===== src/rtl/vga_mem_arbiter_pkg.sv =====
// Shared definitions for the VGA framebuffer arbiter: default geometry,
// bus widths, FSM state type and the constant-coefficient line-base multiply.
package vga_pkg;

  localparam int H_PIX_DEF   = 360;
  localparam int V_LINES_DEF = 225;
  localparam int FB_AW       = 17;
  localparam int LB_AW       = 9;
  localparam int PIX_W       = 12;
  localparam int LY_W        = 8;

  typedef enum logic [1:0] {
    IDLE  = 2'd0,
    FETCH = 2'd1,
    DRAIN = 2'd2
  } arb_state_t;

  // y * hpix built as a sum of shifted copies of y, one per set bit of the
  // constant hpix; the full product fits FB_AW bits for any legal y.
  function automatic logic [FB_AW-1:0] line_base(input logic [LY_W-1:0] y,
                                                 input int unsigned hpix);
    logic [FB_AW-1:0] acc;
    logic [FB_AW-1:0] ext;
    acc = '0;
    ext = {{(FB_AW-LY_W){1'b0}}, y};
    for (int k = 0; k < FB_AW; k++) begin
      if (hpix[k]) acc = acc + (ext << k);
    end
    return acc;
  endfunction

endpackage


===== src/rtl/vga_mem_arbiter_if.sv =====
// Bus bundle between the arbiter and its environment: timing generator
// request, drawing-side write port, framebuffer RAM and line-buffer port.
// With VGA_ARB_STATS_EN defined the bundle also carries stall_cnt.
interface vga_mem_arbiter_if;
  import vga_pkg::*;

  logic                 line_start;
  logic [LY_W-1:0]      line_y;
  logic                 wr_req;
  logic [FB_AW-1:0]     wr_addr;
  logic [PIX_W-1:0]     wr_data;
  logic                 wr_ack;
  logic                 mem_en;
  logic                 mem_we;
  logic [FB_AW-1:0]     mem_addr;
  logic [PIX_W-1:0]     mem_wdata;
  logic [PIX_W-1:0]     mem_rdata;
  logic                 lb_we;
  logic [LB_AW-1:0]     lb_addr;
  logic [PIX_W-1:0]     lb_data;
  logic                 fetch_done;
  logic                 err;
`ifdef VGA_ARB_STATS_EN
  logic [15:0]          stall_cnt;
`endif

  // Arbiter side
  modport master (
    input  line_start, line_y, wr_req, wr_addr, wr_data, mem_rdata,
    output wr_ack, mem_en, mem_we, mem_addr, mem_wdata,
           lb_we, lb_addr, lb_data, fetch_done, err
`ifdef VGA_ARB_STATS_EN
    , output stall_cnt
`endif
  );

  // Environment side
  modport slave (
    output line_start, line_y, wr_req, wr_addr, wr_data, mem_rdata,
    input  wr_ack, mem_en, mem_we, mem_addr, mem_wdata,
           lb_we, lb_addr, lb_data, fetch_done, err
`ifdef VGA_ARB_STATS_EN
    , input stall_cnt
`endif
  );

endinterface


===== src/rtl/vga_fetch_addr.sv =====
// Line-fetch address generator: latches the line base, walks the pixel
// index, and delays the index by the RAM latency so the line-buffer write
// lines up with the returning read data.
module vga_fetch_addr
  import vga_pkg::*;
#(
  parameter int H_PIX   = H_PIX_DEF,
  parameter int MEM_LAT = 1
) (
  input  logic              clk,
  input  logic              rst_n,
  input  logic              load,
  input  logic [LY_W-1:0]   line_y,
  input  logic              advance,
  output logic [FB_AW-1:0]  mem_addr,
  output logic              rd_last,
  output logic              lb_vld,
  output logic [LB_AW-1:0]  lb_addr,
  output logic              lb_last
);

  logic [FB_AW-1:0]   base_p0;
  logic [LB_AW-1:0]   idx_p0;
  logic [MEM_LAT-1:0] vld_p1;
  logic [MEM_LAT-1:0] last_p1;
  logic [LB_AW-1:0]   idx_p1 [MEM_LAT];

  // Latch the line base address when a fetch is accepted
  always_ff @(posedge clk) begin
    if (load) base_p0 <= line_base(line_y, H_PIX);
  end

  // Pixel index within the line, restarted on every accepted fetch
  always_ff @(posedge clk or negedge rst_n) begin
    if (!rst_n) idx_p0 <= '0;
    else if (load) idx_p0 <= '0;
    else if (advance) idx_p0 <= idx_p0 + 1'b1;
  end

  assign mem_addr = base_p0 + {{(FB_AW-LB_AW){1'b0}}, idx_p0};
  assign rd_last  = (idx_p0 == LB_AW'(H_PIX - 1));

  // ---- read issue -> read data return (MEM_LAT cycles) ----
  // Control side of the latency pipe; cleared on reset so an aborted fetch
  // produces no further line-buffer writes
  always_ff @(posedge clk or negedge rst_n) begin
    if (!rst_n) begin
      vld_p1  <= '0;
      last_p1 <= '0;
    end else begin
      vld_p1[0]  <= advance;
      last_p1[0] <= advance & rd_last;
      for (int k = 1; k < MEM_LAT; k++) begin
        vld_p1[k]  <= vld_p1[k-1];
        last_p1[k] <= last_p1[k-1];
      end
    end
  end

  // Data side of the latency pipe: the line-buffer index
  always_ff @(posedge clk) begin
    idx_p1[0] <= idx_p0;
    for (int k = 1; k < MEM_LAT; k++) idx_p1[k] <= idx_p1[k-1];
  end

  assign lb_vld  = vld_p1[MEM_LAT-1];
  assign lb_addr = idx_p1[MEM_LAT-1];
  assign lb_last = last_p1[MEM_LAT-1];

endmodule


===== src/rtl/vga_mem_arbiter.sv =====
// Single-port framebuffer arbiter. Line fetches for the display have strict
// priority over drawing-side writes; writes are acked combinationally when
// the arbiter is idle. Optional feature macro: VGA_ARB_STATS_EN adds a
// saturating stall counter (stall_cnt) on the bus interface.
module vga_mem_arbiter
  import vga_pkg::*;
#(
  parameter int H_PIX   = H_PIX_DEF,
  parameter int V_LINES = V_LINES_DEF,
  parameter int MEM_LAT = 1
) (
  input  logic              clk,
  input  logic              rst_n,
  vga_mem_arbiter_if.master bus
);

  localparam logic [FB_AW-1:0] FB_WORDS = FB_AW'(H_PIX * V_LINES);
  localparam logic [LY_W:0]    V_LIM    = (LY_W+1)'(V_LINES);

  arb_state_t        state, state_nxt;
  logic              load, advance, wr_ack_c, err_set;
  logic              y_ok, wr_ok, wr_go;
  logic              err_q;
  logic [FB_AW-1:0]  fetch_addr;
  logic              rd_last, lb_vld, lb_last;
  logic [LB_AW-1:0]  lb_idx;

  assign y_ok  = ({1'b0, bus.line_y} < V_LIM);
  assign wr_ok = (bus.wr_addr < FB_WORDS);

  vga_fetch_addr #(
    .H_PIX   (H_PIX),
    .MEM_LAT (MEM_LAT)
  ) u_fetch_addr (
    .clk      (clk),
    .rst_n    (rst_n),
    .load     (load),
    .line_y   (bus.line_y),
    .advance  (advance),
    .mem_addr (fetch_addr),
    .rd_last  (rd_last),
    .lb_vld   (lb_vld),
    .lb_addr  (lb_idx),
    .lb_last  (lb_last)
  );

  // FSM state register
  always_ff @(posedge clk or negedge rst_n) begin
    if (!rst_n) state <= IDLE;
    else state <= state_nxt;
  end

  // Next state, fetch control, write grant and error detection
  always_comb begin
    state_nxt = state;
    load      = 1'b0;
    advance   = 1'b0;
    wr_ack_c  = 1'b0;
    err_set   = 1'b0;
    case (state)
      IDLE: begin
        if (bus.line_start) begin
          if (y_ok) begin
            load      = 1'b1;
            state_nxt = FETCH;
          end else begin
            err_set = 1'b1;
          end
        end else if (bus.wr_req) begin
          wr_ack_c = 1'b1;
          err_set  = ~wr_ok;
        end
      end
      FETCH: begin
        advance = 1'b1;
        err_set = bus.line_start;
        if (rd_last) state_nxt = DRAIN;
      end
      DRAIN: begin
        err_set = bus.line_start;
        if (lb_last) state_nxt = IDLE;
      end
      default: state_nxt = IDLE;
    endcase
  end

  // Sticky error flag, cleared only by reset
  always_ff @(posedge clk or negedge rst_n) begin
    if (!rst_n) err_q <= 1'b0;
    else if (err_set) err_q <= 1'b1;
  end

  // The ack is forced low during reset because IDLE is the reset state
  assign wr_go          = wr_ack_c & wr_ok & rst_n;
  assign bus.wr_ack     = wr_ack_c & rst_n;
  assign bus.mem_en     = advance | wr_go;
  assign bus.mem_we     = wr_go;
  assign bus.mem_addr   = advance ? fetch_addr : (wr_go ? bus.wr_addr : '0);
  assign bus.mem_wdata  = wr_go ? bus.wr_data : '0;
  assign bus.lb_we      = lb_vld;
  assign bus.lb_addr    = lb_vld ? lb_idx : '0;
  assign bus.lb_data    = lb_vld ? bus.mem_rdata : '0;
  assign bus.fetch_done = lb_last;
  assign bus.err        = err_q;

`ifdef VGA_ARB_STATS_EN
  logic [15:0] stall_q;

  // Count cycles where the drawing side is held off, saturating at all-ones
  always_ff @(posedge clk or negedge rst_n) begin
    if (!rst_n) stall_q <= '0;
    else if (bus.wr_req && !wr_ack_c && (stall_q != 16'hFFFF)) stall_q <= stall_q + 16'd1;
  end

  assign bus.stall_cnt = stall_q;
`endif

endmodule

===== src/flat_wrapper.sv =====
// flat-port wrapper written by rule: the top's interface ports become plain ports
module vga_mem_arbiter_flat import vga_pkg::*;
#(
  parameter int H_PIX   = H_PIX_DEF,
  parameter int V_LINES = V_LINES_DEF,
  parameter int MEM_LAT = 1
)
  (clk, rst_n, bus_line_start, bus_line_y, bus_wr_req, bus_wr_addr, bus_wr_data, bus_mem_rdata, bus_wr_ack, bus_mem_en, bus_mem_we, bus_mem_addr, bus_mem_wdata, bus_lb_we, bus_lb_addr, bus_lb_data, bus_fetch_done, bus_err);
  vga_mem_arbiter_if bus_i ();
  input  logic clk;
  input  logic rst_n;
  input wire logic [$bits(bus_i.line_start)-1:0] bus_line_start;
  input wire logic [$bits(bus_i.line_y)-1:0] bus_line_y;
  input wire logic [$bits(bus_i.wr_req)-1:0] bus_wr_req;
  input wire logic [$bits(bus_i.wr_addr)-1:0] bus_wr_addr;
  input wire logic [$bits(bus_i.wr_data)-1:0] bus_wr_data;
  input wire logic [$bits(bus_i.mem_rdata)-1:0] bus_mem_rdata;
  output wire logic [$bits(bus_i.wr_ack)-1:0] bus_wr_ack;
  output wire logic [$bits(bus_i.mem_en)-1:0] bus_mem_en;
  output wire logic [$bits(bus_i.mem_we)-1:0] bus_mem_we;
  output wire logic [$bits(bus_i.mem_addr)-1:0] bus_mem_addr;
  output wire logic [$bits(bus_i.mem_wdata)-1:0] bus_mem_wdata;
  output wire logic [$bits(bus_i.lb_we)-1:0] bus_lb_we;
  output wire logic [$bits(bus_i.lb_addr)-1:0] bus_lb_addr;
  output wire logic [$bits(bus_i.lb_data)-1:0] bus_lb_data;
  output wire logic [$bits(bus_i.fetch_done)-1:0] bus_fetch_done;
  output wire logic [$bits(bus_i.err)-1:0] bus_err;
  assign bus_i.line_start = bus_line_start;
  assign bus_i.line_y = bus_line_y;
  assign bus_i.wr_req = bus_wr_req;
  assign bus_i.wr_addr = bus_wr_addr;
  assign bus_i.wr_data = bus_wr_data;
  assign bus_i.mem_rdata = bus_mem_rdata;
  assign bus_wr_ack = bus_i.wr_ack;
  assign bus_mem_en = bus_i.mem_en;
  assign bus_mem_we = bus_i.mem_we;
  assign bus_mem_addr = bus_i.mem_addr;
  assign bus_mem_wdata = bus_i.mem_wdata;
  assign bus_lb_we = bus_i.lb_we;
  assign bus_lb_addr = bus_i.lb_addr;
  assign bus_lb_data = bus_i.lb_data;
  assign bus_fetch_done = bus_i.fetch_done;
  assign bus_err = bus_i.err;
  vga_mem_arbiter #(.H_PIX(H_PIX), .V_LINES(V_LINES), .MEM_LAT(MEM_LAT)) u_core (.clk(clk), .rst_n(rst_n), .bus(bus_i));
endmodule

===== config.mk =====
export PLATFORM = ihp-sg13g2
export DESIGN_NAME = vga_mem_arbiter_flat
export DESIGN_NICKNAME = d
export VERILOG_FILES = /design/src/rtl/vga_mem_arbiter_pkg.sv /design/src/rtl/vga_mem_arbiter_if.sv /design/src/rtl/vga_fetch_addr.sv /design/src/rtl/vga_mem_arbiter.sv /design/src/flat_wrapper.sv
export SDC_FILE = /design/constraint.sdc
export NUM_CORES = 1
export LEC_CHECK = 0
export ABC_AREA = 1
export BUFFER_PORTS_ARGS = -buffer_cell sg13g2_buf_2
export CORE_UTILIZATION = 48
export DETAILED_ROUTE_END_ITERATION = 8
export PLACE_DENSITY = 0.79
export SETUP_SLACK_MARGIN = 0.15
export SKIP_CTS_REPAIR_TIMING = 1
export SYNTH_ARGS = -nofsm -noshare
export SYNTH_HDL_FRONTEND = slang
export SYNTH_HIERARCHICAL = 1
export SYNTH_SLANG_ARGS = --single-unit

===== constraint.sdc =====
create_clock -name clk -period 2.3 [get_ports clk]
set_clock_uncertainty 0.05 [all_clocks]
set_input_delay 0.46 -clock clk [delete_from_list [all_inputs] [get_ports clk]]
set_output_delay 0.46 -clock clk [all_outputs]
set_load 0.005 [all_outputs]

===== ihp-sg13g2_excerpts/config.mk =====
# Some lines of ihp-sg13g2/config.mk
# The design's config.mk overrides what is set with ?=.
export DONT_USE_CELLS += \
sg13g2_lgcp_1 \
sg13g2_sighold \
sg13g2_slgcp_1 \
sg13g2_dfrbp_2
export IO_PLACER_V ?= Metal2
export IO_PLACER_H ?= Metal3
export MIN_ROUTING_LAYER    ?= Metal2
export MAX_ROUTING_LAYER    ?= Metal5

===== ihp-sg13g2_excerpts/tech.lef =====
# Some lines of ihp-sg13g2/lef/sg13g2_tech.lef
LAYER Metal2
  TYPE ROUTING ;
  DIRECTION VERTICAL ;
  PITCH 0.48 ;
  WIDTH 0.20 ;
END Metal2
LAYER Metal3
  TYPE ROUTING ;
  DIRECTION HORIZONTAL ;
  PITCH 0.42 ;
  WIDTH 0.20 ;
END Metal3
LAYER Metal4
  TYPE ROUTING ;
  DIRECTION VERTICAL ;
  PITCH 0.48 ;
  WIDTH 0.20 ;
END Metal4
LAYER Metal5
  TYPE ROUTING ;
  DIRECTION HORIZONTAL ;
  PITCH 0.42 ;
  WIDTH 0.20 ;
END Metal5
# Some lines of ihp-sg13g2/lef/sg13g2_stdcell.lef
SITE CoreSite
  CLASS CORE ;
  SIZE 0.48 BY 3.78 ;
END CoreSite

===== ihp-sg13g2_excerpts/setRC.tcl =====
# Some lines of ihp-sg13g2/setRC.tcl
# Resistance in kohm and capacitance in pF, per um of wire. Final timing uses extracted values instead.
set_layer_rc -layer Metal2 -resistance 2.53519E-03 -capacitance 1.69121E-04
set_layer_rc -layer Metal3 -resistance 1.54329E-03 -capacitance 1.82832E-04
set_layer_rc -layer Metal4 -resistance 6.31424E-04 -capacitance 1.66454E-04
set_layer_rc -layer Metal5 -resistance 6.84051E-04 -capacitance 8.57431E-05
set_wire_rc -signal -resistance 2.07259E-03 -capacitance 1.73072E-04
set_wire_rc -clock -resistance 2.48603E-03 -capacitance 1.44812E-04

===== ihp-sg13g2_excerpts/cells.lib =====
/* Parts of the Liberty data used for synthesis and timing (excerpt, values as in the source). It
   holds, for a selection of cell families, the type with the most instances after synthesis of run
   1. Some cells of the worst setup path after layout of run 1 are included. Some of that path's
   arcs have their delay table, in full. Of an arc's conditions, only those that set its delay on
   the path are kept. Further tables are examples, with their first few index points only.
   Everything else is left out. */
/* ihp-sg13g2/lib/sg13g2_stdcell_typ_1p20V_25C.lib */
library (sg13g2_stdcell_typ_1p20V_25C) {
  delay_model : table_lookup;
  capacitive_load_unit (1,pf);
  leakage_power_unit : "1pW";
  time_unit : "1ns";
  voltage_unit : "1V";
  nom_temperature : 25;
  nom_voltage : 1.2;
  operating_conditions (sg13g2_stdcell_typ_1p20V_25C) {
    process : 1;
    temperature : 25;
    voltage : 1.2;
  }
  power_lut_template (POWER_7x7ds1) {
    variable_1 : input_transition_time;
    variable_2 : total_output_net_capacitance;
  }
  lu_table_template (TIMING_DELAY_7x7ds1) {
    variable_1 : input_net_transition;
    variable_2 : total_output_net_capacitance;
  }
  power_lut_template (passive_POWER_7x1ds1) {
    variable_1 : input_transition_time;
  }
  cell (sg13g2_dfrbpq_1) {
    area : 48.9888;
    cell_leakage_power : 510.516;
    pin (Q) {
      direction : "output";
      function : "IQ";
    }
    pin (CLK) {
      direction : "input";
      capacitance : 0.00276968;
      rise_capacitance : 0.00296935;
      fall_capacitance : 0.00253673;
      internal_power () {
        rise_power (passive_POWER_7x1ds1) {
          index_1 ("0.0186, 0.0966");
          values ( \
            "0.0110468, 0.0106605" \
          );
        }
      }
    }
    pin (D) {
      direction : "input";
      capacitance : 0.00141962;
      rise_capacitance : 0.00140953;
      fall_capacitance : 0.00142972;
    }
    pin (RESET_B) {
      direction : "input";
      capacitance : 0.00508666;
      rise_capacitance : 0.00509659;
      fall_capacitance : 0.00507838;
    }
    ff (IQ,IQN) {
      clear : "RESET_B'";
      clocked_on : "CLK";
      next_state : "D";
    }
  }
  cell (sg13g2_inv_1) {
    area : 5.4432;
    cell_leakage_power : 63.0032;
    pin (Y) {
      direction : "output";
      function : "!(A)";
    }
    pin (A) {
      direction : "input";
      capacitance : 0.00286745;
      rise_capacitance : 0.0029192;
      fall_capacitance : 0.00281571;
    }
  }
  cell (sg13g2_nand2_1) {
    area : 7.2576;
    cell_leakage_power : 81.2456;
    pin (Y) {
      direction : "output";
      function : "!(A*B)";
      internal_power () {
        related_pin : "B";
        rise_power (POWER_7x7ds1) {
          index_1 ("0.0186, 0.0966, 0.174");
          index_2 ("0.001, 0.0234");
          values ( \
            "0.00191815, 0.00206323", \
            "0.00176814, 0.00192937", \
            "0.00188254, 0.00186873" \
          );
        }
      }
    }
    pin (A) {
      direction : "input";
      capacitance : 0.00288593;
      rise_capacitance : 0.00292764;
      fall_capacitance : 0.00284422;
    }
    pin (B) {
      direction : "input";
      capacitance : 0.00297812;
      rise_capacitance : 0.00309603;
      fall_capacitance : 0.0028602;
    }
  }
  cell (sg13g2_nand2b_2) {
    area : 14.5152;
    pin (Y) {
      direction : "output";
      function : "!(!A_N*B)";
      timing () {
        related_pin : "B";
        timing_sense : negative_unate;
        timing_type : combinational;
        cell_fall (TIMING_DELAY_7x7ds1) {
          index_1 ("0.0186, 0.0966, 0.174, 0.3294, 0.6408, 1.263, 2.5074");
          index_2 ("0.001, 0.0468, 0.078, 0.1296, 0.216, 0.36, 0.6");
          values ( \
            "0.0274965, 0.129096, 0.195818, 0.305778, 0.489816, 0.795967, 1.30659", \
            "0.0485484, 0.170376, 0.237851, 0.348011, 0.532262, 0.838785, 1.34963", \
            "0.0602434, 0.206255, 0.277839, 0.389677, 0.573805, 0.880281, 1.39175", \
            "0.0761152, 0.262702, 0.346226, 0.467526, 0.655995, 0.963397, 1.47363", \
            "0.099079, 0.347005, 0.453088, 0.598841, 0.810331, 1.13004, 1.64208", \
            "0.131598, 0.468002, 0.607383, 0.796731, 1.05601, 1.42521, 1.97253", \
            "0.178514, 0.631787, 0.824381, 1.07649, 1.41881, 1.88333, 2.53376" \
          );
        }
      }
    }
    pin (A_N) {
      direction : "input";
      capacitance : 0.00219968;
      rise_capacitance : 0.00223209;
      fall_capacitance : 0.00216728;
    }
    pin (B) {
      direction : "input";
      capacitance : 0.00561566;
      rise_capacitance : 0.00570838;
      fall_capacitance : 0.00552294;
    }
  }
  cell (sg13g2_nor2_1) {
    area : 7.2576;
    cell_leakage_power : 82.9235;
    pin (Y) {
      direction : "output";
      function : "!(A+B)";
    }
    pin (A) {
      direction : "input";
      capacitance : 0.00304068;
      rise_capacitance : 0.00301218;
      fall_capacitance : 0.00306918;
    }
    pin (B) {
      direction : "input";
      capacitance : 0.00291906;
      rise_capacitance : 0.00299277;
      fall_capacitance : 0.00284534;
    }
  }
  cell (sg13g2_o21ai_1) {
    area : 9.072;
    cell_leakage_power : 126.64;
    pin (Y) {
      direction : "output";
      function : "!((A1+A2)*B1)";
    }
    pin (A1) {
      direction : "input";
      capacitance : 0.00337155;
      rise_capacitance : 0.00346418;
      fall_capacitance : 0.00327892;
    }
    pin (A2) {
      direction : "input";
      capacitance : 0.0033406;
      rise_capacitance : 0.00352754;
      fall_capacitance : 0.00315366;
    }
    pin (B1) {
      direction : "input";
      capacitance : 0.00320963;
      rise_capacitance : 0.00329962;
      fall_capacitance : 0.00311964;
    }
  }
  cell (sg13g2_xnor2_1) {
    area : 14.5152;
    pin (Y) {
      direction : "output";
      function : "!(A^B)";
      timing () {
        related_pin : "B";
        timing_sense : positive_unate;
        timing_type : combinational;
        when : "A";
        cell_rise (TIMING_DELAY_7x7ds1) {
          index_1 ("0.0186, 0.0966, 0.174, 0.3294, 0.6408, 1.263, 2.5074");
          index_2 ("0.001, 0.0234, 0.039, 0.0648, 0.108, 0.18, 0.3");
          values ( \
            "0.0680719, 0.134896, 0.177704, 0.248856, 0.36832, 0.567506, 0.899342", \
            "0.100331, 0.168662, 0.211868, 0.283028, 0.402285, 0.601294, 0.933372", \
            "0.121679, 0.190904, 0.234317, 0.305513, 0.424818, 0.623668, 0.955764", \
            "0.151833, 0.223555, 0.266759, 0.337825, 0.457747, 0.656362, 0.988317", \
            "0.193827, 0.272249, 0.315637, 0.386263, 0.505466, 0.704191, 1.03646", \
            "0.248798, 0.339586, 0.384086, 0.45566, 0.573466, 0.77121, 1.1025", \
            "0.320612, 0.432492, 0.480335, 0.552726, 0.672576, 0.87284, 1.20327" \
          );
        }
      }
    }
    pin (A) {
      direction : "input";
      capacitance : 0.00562179;
      rise_capacitance : 0.00565498;
      fall_capacitance : 0.0055886;
    }
    pin (B) {
      direction : "input";
      capacitance : 0.00508831;
      rise_capacitance : 0.00510961;
      fall_capacitance : 0.00506701;
    }
  }
}

== The excerpt's cells in the synthesized netlist of run 1 ==
{| class="wikitable"
|+ Cells by type
! cell type !! number !! area of all instances (sq um)
|-
| nand2_1 || 116 || 841.9
|-
| inv_1 || 84 || 457.2
|-
| dfrbpq_1 || 37 || 1812.6
|-
| nor2_1 || 37 || 268.5
|-
| o21ai_1 || 30 || 272.2
|-
| xnor2_1 || 22 || 319.3
|-
| nand2b_2 || 1 || 14.5
|-
| other types (22) || 134 || 1382.5
|-
| all cells || 461 || 5368.8
|}

== Cell delays on the worst setup path of the routed design of run 1 ==
Loads are pin plus wire capacitance. Wire resistance can move a delay away from a plain table lookup.

* Kind: register to output
* Clock arrival at the launching flip-flop: 0.2257 ns

{| class="wikitable"
|+ Arcs
! cell type !! pins !! edges !! input wire delay (ns) !! input transition (ns) !! load capacitance (pF) !! cell delay (ns)
|-
| dfrbpq_2 || CLK -> Q || rise -> rise || 0.0000 || 0.0414 || 0.0245 || 0.2151
|-
| xor2_1 || A -> X || rise -> rise || 0.0005 || 0.0614 || 0.0096 || 0.1433
|-
| nand2b_2 || B -> Y || rise -> fall || 0.0000 || 0.1050 || 0.0045 || 0.0594
|-
| o21ai_1 || B1 -> Y || fall -> rise || 0.0000 || 0.0416 || 0.0071 || 0.0559
|-
| nand2_1 || A -> Y || rise -> fall || 0.0001 || 0.1047 || 0.0036 || 0.0674
|-
| o21ai_1 || B1 -> Y || fall -> rise || 0.0000 || 0.0473 || 0.0116 || 0.0751
|-
| nand2_2 || A -> Y || rise -> fall || 0.0001 || 0.1448 || 0.0067 || 0.0729
|-
| nand2_2 || A -> Y || fall -> rise || 0.0001 || 0.0524 || 0.0118 || 0.0466
|-
| nand2_2 || A -> Y || rise -> fall || 0.0001 || 0.0447 || 0.0052 || 0.0445
|-
| o21ai_1 || B1 -> Y || fall -> rise || 0.0001 || 0.0432 || 0.0111 || 0.0715
|-
| nand2_1 || A -> Y || rise -> fall || 0.0001 || 0.1405 || 0.0046 || 0.0807
|-
| o21ai_1 || B1 -> Y || fall -> rise || 0.0001 || 0.0582 || 0.0132 || 0.0857
|-
| nand2_2 || A -> Y || rise -> fall || 0.0001 || 0.1606 || 0.0132 || 0.0960
|-
| nor2b_2 || A -> Y || fall -> rise || 0.0001 || 0.0714 || 0.0125 || 0.0813
|-
| nand2_2 || A -> Y || rise -> fall || 0.0001 || 0.0744 || 0.0147 || 0.0771
|-
| nor2b_2 || A -> Y || fall -> rise || 0.0002 || 0.0619 || 0.0118 || 0.0760
|-
| nand3_1 || A -> Y || rise -> fall || 0.0002 || 0.0703 || 0.0165 || 0.1602
|-
| nor2b_2 || A -> Y || fall -> rise || 0.0001 || 0.1583 || 0.0070 || 0.0817
|-
| xnor2_1 || B -> Y || rise -> rise || 0.0001 || 0.0680 || 0.0043 || 0.0984
|-
| nand2_1 || B -> Y || rise -> fall || 0.0000 || 0.0714 || 0.0041 || 0.0657
|-
| o21ai_1 || B1 -> Y || fall -> rise || 0.0000 || 0.0570 || 0.0045 || 0.0517
|-
| buf_2 || A -> X || rise -> rise || 0.0000 || 0.0908 || 0.0097 || 0.1042
|}

* Data arrival time: 2.1384 ns
* Required time: 1.7900 ns
* Slack: -0.3484 ns

==> impl_metrics.env, run 1 <==
export IMPL_post_synth_inst_count=461
export IMPL_gpl_final_weighted_congestion=0.499
export IMPL_clk_pin_slew_ns=0.04
export IMPL_worst_pin_slew_ns=0.281
export IMPL_synth_warnings=5
export IMPL_place_detailed_instances=599
export IMPL_fill_cells=609
export IMPL_routedWlPerCell_um=18.9
export IMPL_route_metal4_wl_um=626
export IMPL_fin_nets=671
export IMPL_dpl_worst_slack_ns=-0.111
export IMPL_areaGrowthSynthToFinish_pct=26.0
export IMPL_fp_dieArea_sq_mm=0.0198
export IMPL_post_route_min_period_ns=2.65
export IMPL_die_width_um=141
export IMPL_overflow=0
export IMPL_track_usage=0.0799
export IMPL_antenna_found_initial=0
export IMPL_failed_checks="negative setup slack"
export IMPL_combinational_family_with_the_most_area_after_synthesis="simple AND/OR/NAND/NOR gates"
export IMPL_ys_types=29
export IMPL_numClockSinks=37
export IMPL_wl_metal3_um=4510
export IMPL_min_path_cells=0
export IMPL_cts_htree_levels=3
export IMPL_cts_path_max_buffers=2
export IMPL_grt_setup_unrepaired="true"
export IMPL_vdd_ir_drop_max_mv=3.15
export IMPL_clk_insertion_delay_late_ns=0.23
export IMPL_synth_simple_gate_area_share=0.333
export IMPL_critical_path_max_fanout=5
export IMPL_gate_family_responsible_for_the_most_delay_along_the_worst_path="simple AND/OR/NAND/NOR gates"
export IMPL_slowest_stage="sg13g2_dfrbpq_2"
export IMPL_worst_hold_path_type="reg2reg"
export IMPL_maxCapViolCount=0
export IMPL_layout_setup_ws_ns=-0.348
export IMPL_pin_count_of_the_biggest_net_entering_global_routing=9
export IMPL_die_h_um=141
export IMPL_worst_r2r_endpoint="u_core/u_fetch_addr/idx_p0[8]"
export IMPL_tritoncts_clock_tree="built"
export IMPL_status="finished with violations"
export IMPL_ys_seq_elements=37
export IMPL_routed_wirelength_um=11800
export IMPL_postRouteAntennaNets=0
export IMPL_initial_core_util=0.500
export IMPL_timing_rr_start="u_core/state[0]"
export IMPL_power_density_mw_per_mm2=208
export IMPL_maxSlewViolCount=0
export IMPL_layout_core_utilization=0.631
export IMPL_dr_pass1_iters=5
export IMPL_route_top_layer_used="Metal5"
export IMPL_crit_arrival_ns=2.14
export IMPL_muxShareOfSynthArea=0
export IMPL_timing_critical_path_slowest_cell_delay_ns=0.22
export IMPL_final_setup_viol_count=6
export IMPL_detail_route_vias_per_cell=5.10
export IMPL_holdWs_ns=0.198
export IMPL_drc_errors=0
export IMPL_stdcell_count=623
export IMPL_floorplan_tapcells=0
export IMPL_synth_xor_area_frac=0.116
export IMPL_hold_path_sink="u_core/u_fetch_addr/idx_p1[0][8]"
export IMPL_drv_fanout=0
export IMPL_std_cell_rows=27
export IMPL_io_buffers=108
export IMPL_routed_via_count=3180
export IMPL_worstSetupStartpoint="u_core/u_fetch_addr/idx_p0[4]"
export IMPL_dr_first_iter_drc_count=245
export IMPL_grt_pass1_wl_um=18300
export IMPL_leakagePower_uw=0.280
export IMPL_core_area_sq_mm=0.0107
export IMPL_synth_yosys_seq_area_share=0.338
export IMPL_cp_data_required_time_ns=1.79
export IMPL_worst_hold_startpoint="u_core/u_fetch_addr/idx_p0[8]"
export IMPL_antenna_cells=0
export IMPL_max_freq_mhz=378
export IMPL_ff2ff_setup_slack_ns=0.67
export IMPL_crit_chain="xor2_1 -> nand2b_2 -> o21ai_1 -> nand2_1 -> o21ai_1 -> nand2_2 -> nand2_2 -> nand2_2 -> o21ai_1 -> nand2_1 -> o21ai_1 -> nand2_2 -> nor2b_2 -> nand2_2 -> nor2b_2 -> nand3_1 -> nor2b_2 -> xnor2_1 -> nand2_1 -> o21ai_1 -> buf_2"
export IMPL_worst_r2r_path_depth=13
export IMPL_number_of_i_o_pins=109
export IMPL_postSynthAreaPerCell_sq_um=11.6
export IMPL_synth_compound_gate_area_share=0.0933
export IMPL_synthesis_area_sq_mm=0.00537
export IMPL_root_buffer="sg13g2_buf_4"
export IMPL_max_slew_margin=0.888
export IMPL_crit_path_start_kind="flip-flop"
export IMPL_setup_worst_path_class="reg2out"
export IMPL_grt_pass1_vias=3020
export IMPL_hpwl_um=9940
export IMPL_final_hold_viol_count=0
export IMPL_cp_buffers_inverters=1
export IMPL_length_of_routed_wiring_on_metal2_um=6620
export IMPL_end_kind="primary output"
export IMPL_clock_buffers_created_by_tritoncts=9
export IMPL_timing_final_crit_share=1.15
export IMPL_layout_drive_gt1_share=0.215
-- metal layers --
metal | track usage | up-vias
Metal4 | 0.00470 | 2
Metal3 | 0.109 | 113
Metal5 | 0 | -
Metal2 | 0.220 | 1352
Metal1 | - | 1713
-- where the power goes --
group / switching, uW / internal, uW
clock network: 150 / 167
logic: 139 / 113
registers: 0 / 836
total: 290 / 1120
-- per-stage QoR --
step                instance area [sq um]  power, uW  TNS, ns
floorplan                            5530       1030        0
global placement                     6530       1090        0
global route                         6770       1470    -2.33
CTS                                  6700       1410    -1.22
finish                               6770       1410    -1.28
detailed placement                   6530       1100   -0.184
-- how the worst max path moves through the flow --
stage | to | cells after the start
after floorplan | bus_mem_addr[16] | 20
after global placement | bus_mem_addr[16] | 21
after detailed placement | bus_mem_addr[16] | 21
after CTS | bus_mem_addr[16] | 21
after global routing | bus_mem_addr[16] | 21
final | bus_mem_addr[16] | 21
-- flip-flops by register name (all words and copies together) (netlist names) --
signal,cells
u_core/bus.err,1
u_core/state,2
u_core/u_fetch_addr/base_p0,14
u_core/u_fetch_addr/idx_p0,9
u_core/u_fetch_addr/idx_p1,9
u_core/u_fetch_addr/lb_last,1
u_core/u_fetch_addr/lb_vld,1
-- cells by family after synthesis --
kind of cell | after synthesis
buf+inv | 103
xor+xnor | 43
simple gates | 222
flops | 37
other cells | 1
compound gates | 55
-- synthesized netlist by cell type --
cell / number / area share
sg13g2_nand3b_1: 1 / 0.0024
sg13g2_nand3_1: 14 / 0.024
sg13g2_xnor2_1: 22 / 0.059
sg13g2_nand2b_2: 1 / 0.0027
sg13g2_nand2b_1: 4 / 0.0068
sg13g2_and4_1: 1 / 0.0027
sg13g2_dfrbpq_1: 37 / 0.34
sg13g2_and2_1: 1 / 0.0017
sg13g2_inv_1: 84 / 0.085
sg13g2_nor3_1: 11 / 0.019
sg13g2_buf_2: 1 / 0.0017
sg13g2_xor2_1: 21 / 0.057
sg13g2_nor2_1: 37 / 0.050
sg13g2_nand2_1: 116 / 0.16
sg13g2_a21oi_1: 24 / 0.041
sg13g2_nor2b_2: 3 / 0.0071
sg13g2_o21ai_1: 30 / 0.051
sg13g2_nand4_1: 2 / 0.0041
sg13g2_nand2_2: 9 / 0.018
sg13g2_buf_1: 13 / 0.018
sg13g2_and3_1: 1 / 0.0024
sg13g2_nor4_1: 1 / 0.0020
sg13g2_inv_2: 1 / 0.0014
sg13g2_tiehi: 1 / 0.0014
sg13g2_buf_8: 1 / 0.0044
sg13g2_nor2_2: 1 / 0.0020
sg13g2_buf_4: 3 / 0.0081
sg13g2_nor2b_1: 19 / 0.032
sg13g2_a22oi_1: 1 / 0.0020
-- area by class of cell --
type,count,area (sq um),share of cell area
Clock buffer,13,160,0.0236
Clock inverter,3,16.3,0.00241
Multi-Input combinational cell,320,2920,0.431
Sequential cell,37,1810,0.268
Timing Repair Buffer,142,1230,0.181
Tie cell,23,167,0.0247
Inverter,85,464,0.0687
-- layout by cell type, fill, tap and decap left out, drive strengths merged, types with 2 or more instances in the layout --
master,synthesis,routed
dfrbpq,37,37
tiehi,1,23
inv,85,88
nor2,38,38
buf,18,155
nor2b,22,22
nor3,11,11
o21ai,30,30
nand2,125,125
nand3,14,14
a21oi,24,24
xor2,21,21
xnor2,22,22
nand2b,5,5
nand4,2,2
Note: power is estimated with default switching activity, not from simulation.
==> run 2, diff against run 1 <==
--- a/config.mk
+++ b/config.mk
@@ -7,9 +7,10 @@
 export LEC_CHECK = 0
 export ABC_AREA = 1
 export BUFFER_PORTS_ARGS = -buffer_cell sg13g2_buf_2
-export CORE_UTILIZATION = 48
+export CAP_MARGIN = 20
+export CORE_UTILIZATION = 57
 export DETAILED_ROUTE_END_ITERATION = 8
-export PLACE_DENSITY = 0.79
+export PLACE_DENSITY = 0.89
 export SETUP_SLACK_MARGIN = 0.15
 export SKIP_CTS_REPAIR_TIMING = 1
 export SYNTH_ARGS = -nofsm -noshare
==> constraint.sdc (replaced) <==
create_clock -name clk -period 3.4 [get_ports clk]
set_clock_uncertainty 0.05 [all_clocks]
set_input_delay 0.68 -clock clk [delete_from_list [all_inputs] [get_ports clk]]
set_output_delay 0.68 -clock clk [all_outputs]
set_load 0.005 [all_outputs]
==> run 2 against run 1 <==
Against the previous run: the run now ends clean; critical path depth unchanged; final area down 2.2%; clock power down 38%; wire length down 4.8%; setup slack gained 0.79 ns; largest cell class unchanged; register-to-register slack gained 1.1 ns; global-route usage is 0.85 points higher; highest routed layer unchanged; sequential share of layout area up 0.58 points; first-iteration DRC count down 0.82%; utilization rose by 9.5 points; final cell count is 3.2% lower.
==> impl_metrics.env, run 2 (synthesis gave the netlist of run 1 again) <==
export IMPL_timing_final_crit_share=0.872
export IMPL_core_area_sq_mm=0.00912
export IMPL_final_setup_viol_count=0
export IMPL_postRouteAntennaNets=0
export IMPL_pin_count_of_the_biggest_net_entering_global_routing=9
export IMPL_status="completed"
export IMPL_detail_route_vias_per_cell=5.06
export IMPL_overflow=0
export IMPL_cts_htree_levels=3
export IMPL_layout_setup_ws_ns=0.437
export IMPL_grt_setup_unrepaired="false"
export IMPL_post_route_min_period_ns=2.96
export IMPL_final_setup_tns_ns=0
export IMPL_dpl_worst_slack_ns=0.698
export IMPL_number_of_i_o_pins=109
export IMPL_gate_family_responsible_for_the_most_delay_along_the_worst_path="simple AND/OR/NAND/NOR gates"
export IMPL_most_common_cell_after_layout_fill_and_taps_aside="sg13g2_nand2_1"
export IMPL_die_width_um=132
export IMPL_die_h_um=132
export IMPL_max_freq_mhz=337
export IMPL_clk_pin_slew_ns=0.05
export IMPL_cp_data_required_time_ns=2.67
export IMPL_maxSlewViolCount=0
export IMPL_holdWs_ns=0.193
export IMPL_worst_hold_startpoint="u_core/u_fetch_addr/idx_p0[0]"
export IMPL_track_usage=0.0884
export IMPL_fin_nets=655
export IMPL_layout_drive_gt1_share=0.219
export IMPL_antenna_cells=0
export IMPL_gpl_final_weighted_congestion=0.529
export IMPL_routedWlPerCell_um=18.6
export IMPL_dr_pass1_iters=4
export IMPL_routed_via_count=3053
export IMPL_io_buffers=108
export IMPL_clock_buffers_created_by_tritoncts=9
export IMPL_cp_buffers_inverters=1
export IMPL_crit_arrival_ns=2.23
export IMPL_clk_insertion_delay_late_ns=0.22
export IMPL_hpwl_um=9650
export IMPL_tritoncts_clock_tree="built"
export IMPL_critical_path_max_fanout=5
export IMPL_std_cell_rows=25
export IMPL_largest_registers="u_core/u_fetch_addr/base_p0: 14 flops, u_core/u_fetch_addr/idx_p0: 9 flops, u_core/u_fetch_addr/idx_p1: 9 flops"
export IMPL_top_register="u_core/u_fetch_addr/base_p0"
export IMPL_setup_worst_path_class="reg2out"
export IMPL_root_buffer="sg13g2_buf_4"
export IMPL_most_common_layout_cells="sg13g2_nand2_1, sg13g2_buf_2, sg13g2_inv_1"
export IMPL_worstSetupStartpoint="u_core/u_fetch_addr/idx_p0[4]"
export IMPL_worst_hold_path_type="reg2reg"
export IMPL_initial_core_util=0.589
export IMPL_areaGrowthSynthToFinish_pct=23.2
export IMPL_cts_path_max_buffers=2
export IMPL_antenna_found_initial=0
export IMPL_slowest_stage="sg13g2_dfrbpq_1"
export IMPL_numClockSinks=37
export IMPL_drc_errors=0
export IMPL_routed_wirelength_um=11200
export IMPL_power_density_mw_per_mm2=141
export IMPL_final_hold_viol_count=0
export IMPL_drv_fanout=0
export IMPL_timing_critical_path_slowest_cell_delay_ns=0.24
export IMPL_fp_dieArea_sq_mm=0.0174
export IMPL_largest_register_ffs=14
export IMPL_end_kind="primary output"
export IMPL_fin_total_pwr_uw=933
export IMPL_grt_pass1_vias=2863
export IMPL_max_slew_margin=0.881
export IMPL_leakagePower_uw=0.188
export IMPL_dr_first_iter_drc_count=243
export IMPL_timing_rr_start="u_core/state[0]"
export IMPL_vdd_ir_drop_max_mv=2.88
export IMPL_floorplan_tapcells=0
export IMPL_grt_pass1_wl_um=17700
export IMPL_maxCapViolCount=0
export IMPL_crit_chain="xor2_1 -> nand2b_2 -> o21ai_1 -> nand2_1 -> o21ai_1 -> nand2_2 -> nand2_2 -> nand2_2 -> o21ai_1 -> nand2_1 -> o21ai_1 -> nand2_2 -> nor2b_2 -> nand2_2 -> nor2b_2 -> nand3_1 -> nor2b_2 -> xnor2_1 -> nand2_1 -> o21ai_1 -> buf_2"
export IMPL_worst_pin_slew_ns=0.297
export IMPL_crit_path_start_kind="flip-flop"
==> run 2: report_power, final <==
group	total, uW	switching, uW	internal [uW]
logic	172	94.9	76.8
registers	566	0	566
clock network	195	95.7	99.5
==> run 2: worst register-to-register path, stage by stage (launching register included) <==
cell             delay [ns]
sg13g2_dfrbpq_1        0.21
sg13g2_inv_1           0.06
sg13g2_nor2_1          0.14
sg13g2_nand2_1         0.11
sg13g2_nor2b_1         0.13
sg13g2_nand2_1         0.10
sg13g2_nor2_1          0.12
sg13g2_nand2_1         0.09
sg13g2_nor2_1          0.12
sg13g2_nand2_1         0.11
sg13g2_nor2_1          0.10
sg13g2_inv_1           0.06
sg13g2_o21ai_1         0.08
sg13g2_a21oi_1         0.05
==> run 2: stage by stage <==
step	utilization	std cells	area (sq um)
floorplan	-	483	5530
global placement	0.709	591	6470
detailed placement	0.709	591	6470
CTS	0.726	603	6620
global route	0.726	603	6620
finish	0.726	603	6620
==> run 2: path summary, 6_finish.rpt <==
kind                                                    end  slack, ns  cells past startpoint
setup / recovery                           bus_mem_addr[16]       0.44                     21
hold / removal             u_core/u_fetch_addr/idx_p1[0][0]       0.19                      0
setup reg to reg              u_core/u_fetch_addr/idx_p0[8]       1.75                     13
hold reg to reg            u_core/u_fetch_addr/idx_p1[0][0]       0.19                      0
max in group asynchronous       u_core/u_fetch_addr/lb_last       2.45                      2
min in group asynchronous     u_core/u_fetch_addr/idx_p0[5]       0.63                      1
==> run 2: area by class of cell <==
cell class | instances | area, sq um
Tie cell | 23 | 167
Clock inverter | 3 | 16.3
Clock buffer | 9 | 131
Inverter | 85 | 464
Multi-Input combinational cell | 320 | 2910
Timing Repair Buffer | 126 | 1110
Fill cell | 483 | 2500
Sequential cell | 37 | 1810
==> run 2: per-layer routing <==
layer | global-route usage | up-vias | wire [um]
Metal5 | 0 | - | 20
Metal4 | 0 | 3 | 464
Metal3 | 0.116 | 87 | 4140
Metal2 | 0.256 | 1280 | 6570
Metal1 | - | 1683 | -
==> run 3, diff against run 2 <==
--- a/config.mk
+++ b/config.mk
@@ -5,12 +5,11 @@
 export SDC_FILE = /design/constraint.sdc
 export NUM_CORES = 1
 export LEC_CHECK = 0
-export ABC_AREA = 1
 export BUFFER_PORTS_ARGS = -buffer_cell sg13g2_buf_2
 export CAP_MARGIN = 20
-export CORE_UTILIZATION = 57
+export CORE_UTILIZATION = 60
 export DETAILED_ROUTE_END_ITERATION = 8
-export PLACE_DENSITY = 0.89
+export PLACE_DENSITY = 0.9
 export SETUP_SLACK_MARGIN = 0.15
 export SKIP_CTS_REPAIR_TIMING = 1
 export SYNTH_ARGS = -nofsm -noshare
==> run 3 against run 2 <==
Against the previous run: sequential share of layout area shrank 3.2 points; via count grew 23%; first-iteration DRC count grew 24%; wire length grew 23%; critical endpoint unchanged; largest power group is now combinational cells.
==> impl_metrics.env, run 3 <==
export IMPL_status="completed"
export IMPL_layout_drive_gt1_share=0.197
export IMPL_areaGrowthSynthToFinish_pct=18.5
export IMPL_timing_critical_path_slowest_cell_delay_ns=0.27
export IMPL_fill_cells=483
export IMPL_die_h_um=138
export IMPL_final_setup_viol_count=0
export IMPL_synth_warnings=5
export IMPL_layout_setup_ws_ns=0.683
export IMPL_numClockSinks=37
export IMPL_gpl_final_weighted_congestion=0.623
export IMPL_floorplan_tapcells=0
export IMPL_postSynthAreaPerCell_sq_um=13.2
export IMPL_combinational_family_with_the_most_area_after_synthesis="simple AND/OR/NAND/NOR gates"
export IMPL_cts_path_max_buffers=2
export IMPL_initial_core_util=0.629
export IMPL_clock_buffers_created_by_tritoncts=9
export IMPL_holdWs_ns=0.200
export IMPL_vdd_ir_drop_max_mv=3.33
export IMPL_cp_data_required_time_ns=2.67
export IMPL_worst_hold_path_type="reg2reg"
export IMPL_yosys_top_cells_area="sg13g2_dfrbpq_1, sg13g2_and2_1, sg13g2_xnor2_1"
export IMPL_ff2ff_setup_slack_ns=1.73
export IMPL_synth_simple_gate_area_share=0.320
export IMPL_synth_compound_gate_area_share=0.169
export IMPL_grt_util_metal2=0.272
export IMPL_grt_busiest_layer="Metal2"
export IMPL_most_common_cell_after_layout_fill_and_taps_aside="sg13g2_buf_2"
export IMPL_synth_top_cells_by_count="sg13g2_and2_1, sg13g2_nor2_1, sg13g2_nand2_1"
export IMPL_netlist_top_cell_by_area="sg13g2_dfrbpq_1"
export IMPL_ys_seq_elements=37
export IMPL_setup_worst_path_class="reg2out"
export IMPL_largest_registers="u_core/u_fetch_addr/base_p0: 14 flops, u_core/u_fetch_addr/idx_p0: 9 flops, u_core/u_fetch_addr/idx_p1: 9 flops"
export IMPL_ys_dominant_reg_cell="sg13g2_dfrbpq_1"
export IMPL_fin_nets=680
export IMPL_grt_pass1_wl_um=21900
export IMPL_grt_metal4_usage=0.00171
export IMPL_timing_final_crit_share=0.799
export IMPL_crit_path_start_kind="flip-flop"
export IMPL_ys_types=34
export IMPL_grt_pass1_vias=3520
export IMPL_most_common_layout_cells="sg13g2_buf_2, sg13g2_and2_1, sg13g2_nor2_1"
export IMPL_clk_insertion_delay_late_ns=0.22
export IMPL_final_hold_viol_count=0
export IMPL_dr_first_iter_drc_count=301
export IMPL_largest_register_ffs=14
export IMPL_io_buffers=108
export IMPL_end_kind="primary output"
export IMPL_routedWlPerCell_um=22.0
export IMPL_crit_arrival_ns=1.99
export IMPL_leakagePower_uw=0.203
export IMPL_clk_pin_slew_ns=0.04
export IMPL_antenna_found_initial=0
export IMPL_muxShareOfSynthArea=0.0316
export IMPL_synth_xor_area_frac=0.110
export IMPL_overflow=0
export IMPL_final_setup_tns_ns=0
export IMPL_tritoncts_clock_tree="built"
export IMPL_worst_pin_slew_ns=0.333
export IMPL_power_density_mw_per_mm2=290
export IMPL_std_cell_rows=26
export IMPL_root_buffer="sg13g2_buf_4"
export IMPL_routed_via_count=3754
export IMPL_critical_path_max_fanout=7
export IMPL_drv_fanout=0
export IMPL_synthesis_area_sq_mm=0.00632
export IMPL_grt_setup_unrepaired="false"
export IMPL_post_synth_inst_count=480
export IMPL_max_freq_mhz=368
export IMPL_hpwl_um=11500
export IMPL_slowest_stage="sg13g2_dfrbpq_1"
export IMPL_dr_pass1_iters=4
export IMPL_fp_dieArea_sq_mm=0.0190
export IMPL_die_width_um=138
export IMPL_dpl_worst_slack_ns=0.921
export IMPL_core_area_sq_mm=0.0100
export IMPL_track_usage=0.0982
export IMPL_maxSlewViolCount=0
export IMPL_crit_chain="a22oi_1 -> or2_1 -> a221oi_1 -> o21ai_1 -> and3_1 -> nor3_1 -> nand3_1 -> xnor2_1 -> and2_1 -> a21o_1 -> buf_2"
export IMPL_grt_util_metal3=0.137
export IMPL_pin_count_of_the_biggest_net_entering_global_routing=9
export IMPL_top_register="u_core/u_fetch_addr/base_p0"
export IMPL_post_route_min_period_ns=2.72
export IMPL_detail_route_vias_per_cell=5.98
export IMPL_postRouteAntennaNets=0
export IMPL_dpl_cell_area_sq_mm=0.00735
export IMPL_synth_yosys_seq_area_share=0.287
export IMPL_synthMostInstantiatedCell="sg13g2_and2_1"
export IMPL_max_slew_margin=0.867
export IMPL_number_of_i_o_pins=109
export IMPL_drc_errors=0
export IMPL_cts_htree_levels=3
export IMPL_routed_wirelength_um=13800
export IMPL_antenna_cells=0
export IMPL_postLayoutCellArea_sq_mm=0.00750
export IMPL_gate_family_responsible_for_the_most_delay_along_the_worst_path="simple AND/OR/NAND/NOR gates"
export IMPL_maxCapViolCount=0
export IMPL_synth_top_area_share=0.287
export IMPL_cp_buffers_inverters=1
-- run 3: logic make-up (layout without fill, tap and decap cells) --
kind of cell,Yosys count,count (layout)
muxes,11,11
and+or+nand+nor,229,229
xor gates and xnor gates,48,48
other,1,23
buffers and inverters,53,179
DFF,37,37
AOI/OAI and AO/OA,101,101
-- run 3: layout make-up --
cell class	count	area, sq um	area share
repair buffers	147	1260	0.168
flip-flops and latches	37	1810	0.242
inverters	20	114	0.0152
clock inverters	3	16.3	0.00218
multi-input cells	389	3990	0.533
tie cells	23	167	0.0223
clock buffers	9	131	0.0174
-- run 3: power by group --
part / switching (uW) / internal (uW)
clock: 98.4 / 99.6
sequential: 117 / 841
combinational: 474 / 544
total: 690 / 1480
-- run 3: path summary, 6_finish.rpt --
kind / start / to / cells past startpoint
worst max-delay path: u_core/u_fetch_addr/idx_p0[4] / bus_mem_addr[16] / 11
min in group asynchronous: rst_n / u_core/u_fetch_addr/idx_p0[1] / 1
worst max register to register: u_core/state[0] / u_core/u_fetch_addr/idx_p0[8] / 8
worst min-delay path: u_core/u_fetch_addr/idx_p0[2] / u_core/u_fetch_addr/idx_p1[0][2] / 0
worst min register to register: u_core/u_fetch_addr/idx_p0[2] / u_core/u_fetch_addr/idx_p1[0][2] / 0
max in group asynchronous: rst_n / u_core/u_fetch_addr/lb_vld / 2
-- run 3: worst reg2reg max path, stage delays in order, from the launching register on --
cell             delay [ns]
sg13g2_dfrbpq_1        0.23
sg13g2_nor2b_1         0.31
sg13g2_buf_1           0.20
sg13g2_inv_1           0.05
sg13g2_nor2_1          0.14
sg13g2_and3_1          0.22
sg13g2_nand4_1         0.16
sg13g2_xnor2_1         0.12
sg13g2_nor2_1          0.06
-- run 3: metrics by stage --
stage	utilization	power [uW]	instances
2_1_floorplan	-	1590	502
3_3_place_gp	0.731	1910	616
3_5_place_dp	0.731	1970	616
4_1_cts	0.746	2170	628
5_1_grt	0.746	2320	628
6_report	0.746	2180	628
-- run 3: metal layers --
metal / wire (um) / vias to the layer above / share of wire
Metal3: 5880 / 141 / 0.43
Metal5: 0 / - / 0
Metal1: - / 1927 / -
Metal2: 7160 / 1686 / 0.52
Metal4: 760 / 0 / 0.055
